File: src/rtl/ntt_load_pkg.sv
// Shared types and width helpers for the twiddle-table load path.
package ntt_load_pkg;

    typedef enum logic [1:0] {
        IDLE = 2'd0,
        LOAD = 2'd1,
        DONE = 2'd2
    } load_state_t;

    localparam int TW_DEPTH = 128;

    // Entry address plus one MSB used as the load-complete flag.
    function automatic int addr_width(input int depth);
        return $clog2(depth) + 1;
    endfunction

    // Pair counter indexes DEPTH/2 even/odd pairs.
    function automatic int pair_width(input int depth);
        return $clog2(depth) - 1;
    endfunction

    function automatic int dwell_width(input int rom_lat);
        return ($clog2(rom_lat + 1) < 1) ? 1 : $clog2(rom_lat + 1);
    endfunction

endpackage

File: src/rtl/ramc_load_addr_gen.sv
// Sweeps the twiddle ROM in even/odd address pairs, holding each pair for
// ROM_LAT+1 cycles, then parks both addresses on the load-complete flag.
module ramc_load_addr_gen
    import ntt_load_pkg::*;
#(
    parameter int DEPTH   = TW_DEPTH,
    parameter int ROM_LAT = 1,
    parameter int AW      = addr_width(DEPTH)
) (
    input  logic          clk,
    input  logic          reset,
    input  logic          start,
    input  logic          abort,
    output logic [AW-1:0] addr_a,
    output logic [AW-1:0] addr_b,
    output logic          busy,
    output logic          done,
    output logic [1:0]    state_dbg
);

    localparam int KW = pair_width(DEPTH);
    localparam int DW = dwell_width(ROM_LAT);

    localparam logic [KW-1:0] K_LAST    = KW'(DEPTH / 2 - 1);
    localparam logic [DW-1:0] D_LAST    = DW'(ROM_LAT);
    localparam logic [AW-1:0] IDLE_A    = '0;
    localparam logic [AW-1:0] IDLE_B    = AW'(1);
    localparam logic [AW-1:0] FLAG_ADDR = {1'b1, {(AW-1){1'b0}}};

    load_state_t   state, state_n;
    logic [KW-1:0] k, k_n;
    logic [DW-1:0] d, d_n;
    logic [AW-1:0] addr_a_n, addr_b_n;
    logic          busy_n, done_n;

    assign state_dbg = state;

    always_ff @(posedge clk or posedge reset) begin
        if (reset) begin
            state  <= IDLE;
            k      <= '0;
            d      <= '0;
            addr_a <= IDLE_A;
            addr_b <= IDLE_B;
            busy   <= 1'b0;
            done   <= 1'b0;
        end else begin
            state  <= state_n;
            k      <= k_n;
            d      <= d_n;
            addr_a <= addr_a_n;
            addr_b <= addr_b_n;
            busy   <= busy_n;
            done   <= done_n;
        end
    end

    // Outputs are registered from next-state values so they line up with state.
    always_comb begin
        state_n  = state;
        k_n      = k;
        d_n      = d;
        addr_a_n = addr_a;
        addr_b_n = addr_b;
        busy_n   = busy;
        done_n   = done;
        case (state)
            IDLE: begin
                k_n      = '0;
                d_n      = '0;
                addr_a_n = IDLE_A;
                addr_b_n = IDLE_B;
                busy_n   = 1'b0;
                done_n   = 1'b0;
                if (start && !abort) begin
                    state_n = LOAD;
                    busy_n  = 1'b1;
                end
            end
            LOAD: begin
                if (abort) begin
                    state_n  = IDLE;
                    k_n      = '0;
                    d_n      = '0;
                    addr_a_n = IDLE_A;
                    addr_b_n = IDLE_B;
                    busy_n   = 1'b0;
                end else if (d == D_LAST) begin
                    d_n = '0;
                    if (k == K_LAST) begin
                        state_n  = DONE;
                        addr_a_n = FLAG_ADDR;
                        addr_b_n = FLAG_ADDR;
                        busy_n   = 1'b0;
                        done_n   = 1'b1;
                    end else begin
                        k_n      = k + 1'b1;
                        addr_a_n = AW'({k + 1'b1, 1'b0});
                        addr_b_n = AW'({k + 1'b1, 1'b1});
                    end
                end else begin
                    d_n = d + 1'b1;
                end
            end
            DONE: begin
                // Terminal: the downstream loader has frozen on the flag.
                addr_a_n = FLAG_ADDR;
                addr_b_n = FLAG_ADDR;
                busy_n   = 1'b0;
                done_n   = 1'b1;
            end
            default: begin
                state_n = IDLE;
            end
        endcase
    end

endmodule

File: config.mk
export PLATFORM = asap7
export DESIGN_NAME = ramc_load_addr_gen
export DESIGN_NICKNAME = d
export VERILOG_FILES = /design/src/rtl/ntt_load_pkg.sv /design/src/rtl/ramc_load_addr_gen.sv
export SDC_FILE = /design/constraint.sdc
export NUM_CORES = 1
export LEC_CHECK = 0
export CORE_MARGIN = 2
export CORE_UTILIZATION = 45
export CORNER = TC
export CTS_CLUSTER_DIAMETER = 15
export DETAILED_ROUTE_END_ITERATION = 6
export DONT_BUFFER_PORTS = 1
export PLACE_DENSITY = 0.75
export SETUP_SLACK_MARGIN = 5.0
export SLEW_MARGIN = 10
export SYNTH_ARGS = -nofsm -noshare
export SYNTH_HDL_FRONTEND = slang
export SYNTH_SLANG_ARGS = --single-unit
File: constraint.sdc
# times in ps, capacitances in fF
create_clock -name clk -period 270 [get_ports clk]
set_clock_uncertainty 15 [all_clocks]
set_input_delay 27 -clock clk [delete_from_list [all_inputs] [get_ports clk]]
set_output_delay 27 -clock clk [all_outputs]
set_load 5 [all_outputs]
# Word-level counts from Yosys, hierarchy flattened
# Index checks and enable logic that the tools add are counted.
[classes]
n_addsub = 2
n_mux = 29
n_eq_ne = 10
reduce_logical = 10
bitwise = 1
[ops]
columns = ["operator", "n"]
rows = [
  ["$mux W8", 6],
  ["$pmux W8 S3", 2],
  ["$mux W6", 3],
  ["$pmux W6 S2", 1],
  ["$mux W1", 9],
  ["$ne A3 B3 Y1 const B", 3],
  ["$mux W2", 4],
  ["$ne A2 B2 Y1 const B", 4],
  ["$reduce_and A4 Y1", 2],
  ["$add A6 B1 Y6 const B", 1],
  ["$eq A6 B6 Y1 const B", 1],
  ["$pmux W1 S3", 2],
  ["$pmux W2 S3", 1],
  ["$reduce_and A3 Y1", 2],
  ["$reduce_bool A3 Y1", 1],
  ["$eq A2 B1 Y1 const B", 1],
  ["$eq A2 B2 Y1 const B", 1],
  ["$logic_not A2 Y1", 1],
  ["$pmux W1 S2", 1],
  ["$reduce_and A2 Y1", 1],
  ["$reduce_bool A2 Y1", 1],
  ["$add A1 B1 Y1 const B", 1],
  ["$logic_and A1 B1 Y1", 1],
  ["$logic_not A1 Y1", 1],
  ["$not A1 Y1", 1],
]
[word_totals]
ff_bits = 27
in_bits = 4
word_cells = 59
out_inout_bits = 20

# Longest topological paths before layout
# Gate-level depths: netlist (run 1).
[logic_depth]
ltp_word = 5
depth_mapped = 5

# Worst setup path after synthesis (run 1)
# OpenSTA, ideal clock, no wires.
[synth_timing]
path_type = "flip-flop to flip-flop"
from = "register k[1]"
to = "register done"
path_buffers = 0
setup_ps = 24.1
setup_slack_ps = 2.0
required_ps = 230.9
arrival_time_ps = 228.9
stages_incl_launch_ff = 5
period_less_slack_ps = 268.0
cell_sequence = "DFFASRHQNx1 -> OR5x2 -> OR5x1 -> AND3x1 -> AOI21x1"
[synth_via]
elab_chain_cells = 3
[synth_rtl]
columns = ["element", "line", "rtl"]
rows = [
  ["start, declared", "ramc_load_addr_gen.sv:31", "logic [KW-1:0] k, k_n;"],
  ["start signal, assigned", "ramc_load_addr_gen.sv:49", "k <= k_n;"],
  ["$eq A6 B6 Y1", "ramc_load_addr_gen.sv:90", "if (k == K_LAST) begin"],
  ["$ne A2 B2 Y1 (no line)", "--", ""],
  ["$reduce_and A4 Y1 (no line)", "--", ""],
  ["end signal, assigned", "ramc_load_addr_gen.sv:54", "done <= done_n;"],
  ["end, declared", "ramc_load_addr_gen.sv:17", "output logic done,"],
]
# Every way passes these cells.
# A chain may end at the register's enable or synchronous reset.

# Worst setup path after layout (run 1)
[layout_timing]
from = "register k[4]"
to = "register busy"
[layout_via]
elab_chain_cells = 3
[layout_rtl]
columns = ["element", "line", "rtl"]
rows = [
  ["$eq A6 B6 Y1", "ramc_load_addr_gen.sv:90", ""],
  ["$ne A3 B3 Y1 (no line)", "--", ""],
  ["$reduce_and A3 Y1 (no line)", "--", ""],
  ["end signal, assigned", "ramc_load_addr_gen.sv:53", "busy <= busy_n;"],
  ["end, declared", "ramc_load_addr_gen.sv:16", "output logic busy,"],
]
# Every way passes these cells.

==> flow_metrics.env, run 1 <==
export IMPL_syn_cell_area_um2=15.2
export IMPL_crit_top_cell="AO32x1"
export IMPL_grt_pass1_wl_um=453
export IMPL_synth_ff_type="DFFASRHQNx1"
export IMPL_synth_async_reset_ratio_pct=100
export IMPL_synth_cells_most_frequent="DFFASRHQNx1 (19), INVx1 (18), BUFx2 (9)"
export IMPL_track_usage_pct=3.53
export IMPL_fp_dieW_um=9.82
export IMPL_drv_cap=0
export IMPL_fp_row_count=20
export IMPL_clockRootBuffer="BUFx2"
export IMPL_ctsHoldBuffers=5
export IMPL_ys_ff_latch=19
export IMPL_htreeDepth=1
export IMPL_fin_cells=177
export IMPL_avgSynthCellArea_um2=0.137
export IMPL_vias=1058
export IMPL_synthToLayoutAreaGrowth_pct=16.9
export IMPL_synth_top_area_share_pct=47.3
export IMPL_cts_setup_buffers=0
export IMPL_cts_sinks=19
export IMPL_reg2reg_slack_ps=15
export IMPL_dpl_cell_area_um2=17.1
export IMPL_yosysTopAreaCell="DFFASRHQNx1"
export IMPL_cp_slowest_stage_delay_ps=67
export IMPL_yosysMostFrequentCell="DFFASRHQNx1"
export IMPL_grt_max_degree=20
export IMPL_power_total_uw=116
export IMPL_path_class="reg -> reg"
export IMPL_avgViaCountPerCell=5.98
export IMPL_grt_overflow=0
export IMPL_drc=0
export IMPL_slowest_stage="OR5x2"
export IMPL_leakage_nw=12.7
export IMPL_cts_clk_slew_worst_paths_ps=33
export IMPL_die_area_um2=96.3
export IMPL_ir_drop_v=0.00388
export IMPL_finalInstanceArea_um2=17.8
export IMPL_fin_crit_ps=255
export IMPL_io_pins=24
export IMPL_ant_nets=0
export IMPL_coreArea_um2=30.9
export IMPL_cp_arrival_ps=286
export IMPL_holdCritPathClass="in -> async"
export IMPL_place_gp_congestion=0.490
export IMPL_cp_max_fo=5
export IMPL_ys_types=28
export IMPL_route_m3_wl_um=131
export IMPL_setup_viol=0
export IMPL_final_setup_tns_ps=0
export IMPL_nets=142
export IMPL_start_kind="register"
export IMPL_cts_resized=0
export IMPL_placed_cells=168
export IMPL_clk_latency_ps=46
export IMPL_start_util_pct=49.2
export IMPL_end_kind="register"
export IMPL_wl_per_cell_um=1.54
export IMPL_violations="negative hold slack"
export IMPL_wl_um=273
export IMPL_synth_seq_area_share_pct=47.3
export IMPL_status="complete, but fails checks"
export IMPL_finalCritPeriodShare_pct=94.6
export IMPL_n_antenna_cell=0
export IMPL_initialDrtViolationCount=45
export IMPL_ctsLongestPathBuffers=2
export IMPL_p_per_area_nw_per_um2=6500
export IMPL_cp_required_ps=301
export IMPL_timing_final_hold_violations=4
export IMPL_first_global_vias=934
export IMPL_cp_cell_sequence="OR5x2, OR2x2, AO32x1, AO32x1, BUFx2"
export IMPL_wl_m2_um=104
export IMPL_cts_tree="done"
export IMPL_synth_yosys_warnings=1
export IMPL_cts_buffers=3
export IMPL_synthCells=111
export IMPL_synth_area_leaders="DFFASRHQNx1 (47%), OAI21x1 (5.4%), INVx1 (5.2%)"
export IMPL_slew_headroom_pct=47.7
export IMPL_drv_slew=0
export IMPL_max_clock_freq_mhz=3920
export IMPL_wl_m4_um=27
export IMPL_timing_hold_ws_ps=-0.561
export IMPL_drtPass1Iterations=2
export IMPL_worst_pin_slew_ps=167
export IMPL_drive_above_1_share_pct=29.9
export IMPL_rsz0062_at_grt="false"
export IMPL_port_buffers=0
export IMPL_hpwl_um=220
export IMPL_die_height_um=9.82
final cells by class:
cell class	count	area [um^2]
multi-input combinational	59	6.11
timing repair buffer	15	1.24
tie	20	0.875
fill	176	13.1
clock buffer	4	0.292
sequential	19	7.20
tap	40	1.17
inverter	20	0.904
power by group:
part | switching, mW | internal (mW)
Clock | 0.0253 | 0.0151
Combinational | 0.0157 | 0.00680
Sequential | 0.00101 | 0.0517
placed cells by master (no fill, tap or decap), drive strengths merged, types with 3 or more instances in the layout:
master,count
AO32,3
OAI21,7
BUF,19
AND3,3
OA21,5
NOR2,5
INV,20
OR2,4
DFFASRHQN,19
OR3,8
OA211,3
AO21,6
AND2,4
TIEHI,19
per-layer routing:
metal  part of all wire (%)  global-route usage [%]
M2                       38                    7.84
M3                       48                    6.77
M4                      9.9                    1.50
M5                      3.7                    1.10
M6                        0                       0
M7                        0                       0
critical path: cells and delay by family (launching register included):
| kind | cells | cell delay [ps] |
|---|---|---|
| and+or+nand+nor | 2 | 98 |
| buffers and inverters | 1 | 19 |
| AOI/OAI and AO/OA | 2 | 59 |
| DFF | 1 | 65 |
final timing paths:
path | from | endpoint | depth (start not counted)
max | k[4] | busy | 5
min | reset | addr_b[1] | 2
max reg2reg | k[4] | busy | 5
min reg2reg | addr_b[4] | addr_b[4] | 1
max in group asynchronous | reset | addr_b[0] | 2
min in group clk | abort | k[5] | 3
through the flow:
step                      worst slack (ps)  util, %
final                                 14.6     57.5
after global placement                21.3     55.4
after detailed placement              17.8     55.4
after global routing                  7.61     57.5
after floorplan                       6.54        -
after CTS                             13.9     57.5
flip-flops by register name, indices dropped and copies added (netlist names):
name       flops
done           1
k              6
addr_a         1
d              1
addr_b         7
state_dbg      2
busy           1
logic make-up after synthesis:
family          synth area share, %
flops                          47.3
xor+xnor                       2.11
compound gates                 20.6
buf+inv                        12.0
simple gates                   17.4
other cells                   0.575
Power figures use the tool's default switching activity.
==> run 2, diff against run 1 <==
--- a/config.mk
+++ b/config.mk
@@ -5,13 +5,15 @@
 export SDC_FILE = /design/constraint.sdc
 export NUM_CORES = 1
 export LEC_CHECK = 0
+export CELL_PAD_IN_SITES_DETAIL_PLACEMENT = 1
+export CELL_PAD_IN_SITES_GLOBAL_PLACEMENT = 2
 export CORE_MARGIN = 2
-export CORE_UTILIZATION = 45
+export CORE_UTILIZATION = 36
 export CORNER = TC
 export CTS_CLUSTER_DIAMETER = 15
 export DETAILED_ROUTE_END_ITERATION = 6
 export DONT_BUFFER_PORTS = 1
-export PLACE_DENSITY = 0.75
+export PLACE_DENSITY = 0.87
 export SETUP_SLACK_MARGIN = 5.0
 export SLEW_MARGIN = 10
 export SYNTH_ARGS = -nofsm -noshare
==> run 2 against run 1 <==
  * The run now ends clean
  * Non-clock buffer count increased by 5
  * Combinational power rose by 5%
  * Flip-flop and latch count unchanged
  * First-iteration DRC count fell by 27%
  * Die area up 14%
  * Sequential power barely moved
  * Fmax shrank 0.37%
  * Register-to-register slack barely moved
  * Sequential share of layout area fell by 1.3 points
  * Critical path type unchanged
  * Largest cell class unchanged
==> flow_metrics.env, run 2 (same netlist as run 1, synthesis figures left out) <==
export IMPL_max_clock_freq_mhz=3900
export IMPL_place_gp_congestion=0.488
export IMPL_multi_input_area_um2=6.11
export IMPL_grt_most_used_layer="M3"
export IMPL_worst_pin_slew_ps=103
export IMPL_track_usage_pct=3.43
export IMPL_fp_dieW_um=10.5
export IMPL_cts_tree="done"
export IMPL_initialDrtViolationCount=33
export IMPL_cp_required_ps=285
export IMPL_drtPass1Iterations=4
export IMPL_die_height_um=10.5
export IMPL_wl_um=305
export IMPL_nets=147
export IMPL_end_kind="register"
export IMPL_use_m3_pct=6.94
export IMPL_first_global_vias=1015
export IMPL_synthToLayoutAreaGrowth_pct=20.6
export IMPL_grt_pass1_wl_um=481
export IMPL_comb_power_share_pct=20.1
export IMPL_start_util_pct=38.1
export IMPL_grt_max_degree=12
export IMPL_final_util_pct=46.0
export IMPL_n_antenna_cell=0
export IMPL_cts_sinks=19
export IMPL_clockRootBuffer="BUFx2"
export IMPL_rsz0062_at_grt="false"
export IMPL_hpwl_um=238
export IMPL_drc=0
export IMPL_p_clk_share_pct=35.0
export IMPL_slew_headroom_pct=67.7
export IMPL_seq_power_share_pct=44.8
export IMPL_drive_above_1_share_pct=32.4
export IMPL_fin_crit_ps=256
export IMPL_internal_power_uw=74.4
export IMPL_top_register="addr_b"
export IMPL_path_class="reg -> reg"
export IMPL_largest_reg_flops=7
export IMPL_final_cell_mix="DFFASRHQNx1 (19), TIEHIx1 (19), INVx1 (18)"
export IMPL_final_setup_tns_ps=0
export IMPL_use_m2_pct=6.64
export IMPL_ctsLongestPathBuffers=2
export IMPL_grt_m4_usage_pct=2.11
export IMPL_clk_latency_ps=46
export IMPL_avgViaCountPerCell=5.59
export IMPL_cp_arrival_ps=271
export IMPL_switching_power_uw=43.3
export IMPL_port_buffers=0
export IMPL_ir_drop_v=0.00234
export IMPL_fillers=270
export IMPL_fp_row_count=23
export IMPL_io_pins=24
export IMPL_timing_final_hold_violations=0
export IMPL_leakage_nw=13.2
export IMPL_drv_slew=0
export IMPL_finalCritPeriodShare_pct=95.0
export IMPL_p_per_area_nw_per_um2=6410
export IMPL_p_sw_share_pct=36.8
export IMPL_coreArea_um2=39.9
export IMPL_timing_hold_ws_ps=9.52
export IMPL_grt_overflow=0
export IMPL_cts_clk_slew_worst_paths_ps=33
export IMPL_cts_resized=0
export IMPL_drv_cap=0
export IMPL_start_kind="register"
export IMPL_ant_nets=0
export IMPL_vias=1051
export IMPL_wl_per_cell_um=1.62
export IMPL_setup_viol=0
export IMPL_cts_buffers=3
export IMPL_final_seq_area_um2=7.20
export IMPL_holdCritPathClass="in -> reg"
export IMPL_status="complete, no violations"
export IMPL_cp_max_fo=4
export IMPL_die_area_um2=110
export IMPL_htreeDepth=1
## run 2: cell types whose count changed in the layout (fill, tap and decap cells not counted)
cell	change
BUFx2	+3
BUFx3	+2
## run 2: stage by stage
stage / worst slack, ps / instance area [um^2] / power, mW / instances
after global routing: 6.26 / 18.4 / 0.123 / 188
after global placement: 22.4 / 17.4 / 0.0759 / 175
after detailed placement: 15.9 / 17.4 / 0.0761 / 175
final: 13.6 / 18.4 / 0.118 / 188
after floorplan: 6.54 / 16.0 / 0.0739 / 129
after CTS: 13.0 / 18.2 / 0.118 / 186
## run 2: cell type report
| class | instances | area share, % |
|---|---|---|
| flip-flops and latches | 19 | 39.2 |
| multi-input cells | 59 | 33.3 |
| repair buffers | 20 | 8.90 |
| well taps | 46 | 7.31 |
| inverters | 20 | 4.92 |
| tie cells | 20 | 4.77 |
| clock buffers | 4 | 1.59 |
## run 2: power groups by stage
stage | Sequential [mW] | Combinational [mW] | Clock (mW)
6_report | 0.0527 | 0.0237 | 0.0412
5_1_grt | 0.0528 | 0.0250 | 0.0447
4_1_cts | 0.0528 | 0.0235 | 0.0420
3_5_place_dp | 0.0545 | 0.0215 | 0
3_3_place_gp | 0.0545 | 0.0214 | 0
2_1_floorplan | 0.0547 | 0.0192 | 0
## run 2: final timing paths
check	start	end	slack, ps	depth (start not counted)
max in group asynchronous	reset	addr_b[0]	185	5
hold reg to reg	addr_b[4]	addr_b[4]	39	1
hold / removal	abort	k[5]	10	3
setup / recovery	k[1]	done	14	4
setup reg to reg	k[1]	done	14	4
min in group asynchronous	reset	addr_b[3]	17	5
## run 2: critical path: stages (launching register included)
cell         delay [ps]
DFFASRHQNx1          69
OR5x2                65
OR5x1                53
AND3x1               24
AOI21x1              13
## run 2: routing by layer
layer	routed length [um]	share of wire [%]	vias up
M4	35	11	17
M5	6	2.0	0
M7	0	0	-
M3	149	49	53
M6	0	0	0
M1	-	-	402
M2	113	37	579
## run 2: what timing repair did
action	in CTS	in global routing
setup endpoints to repair	0	1
setup buffers	0	1
hold buffers	7	1
hold endpoints to repair	14	1
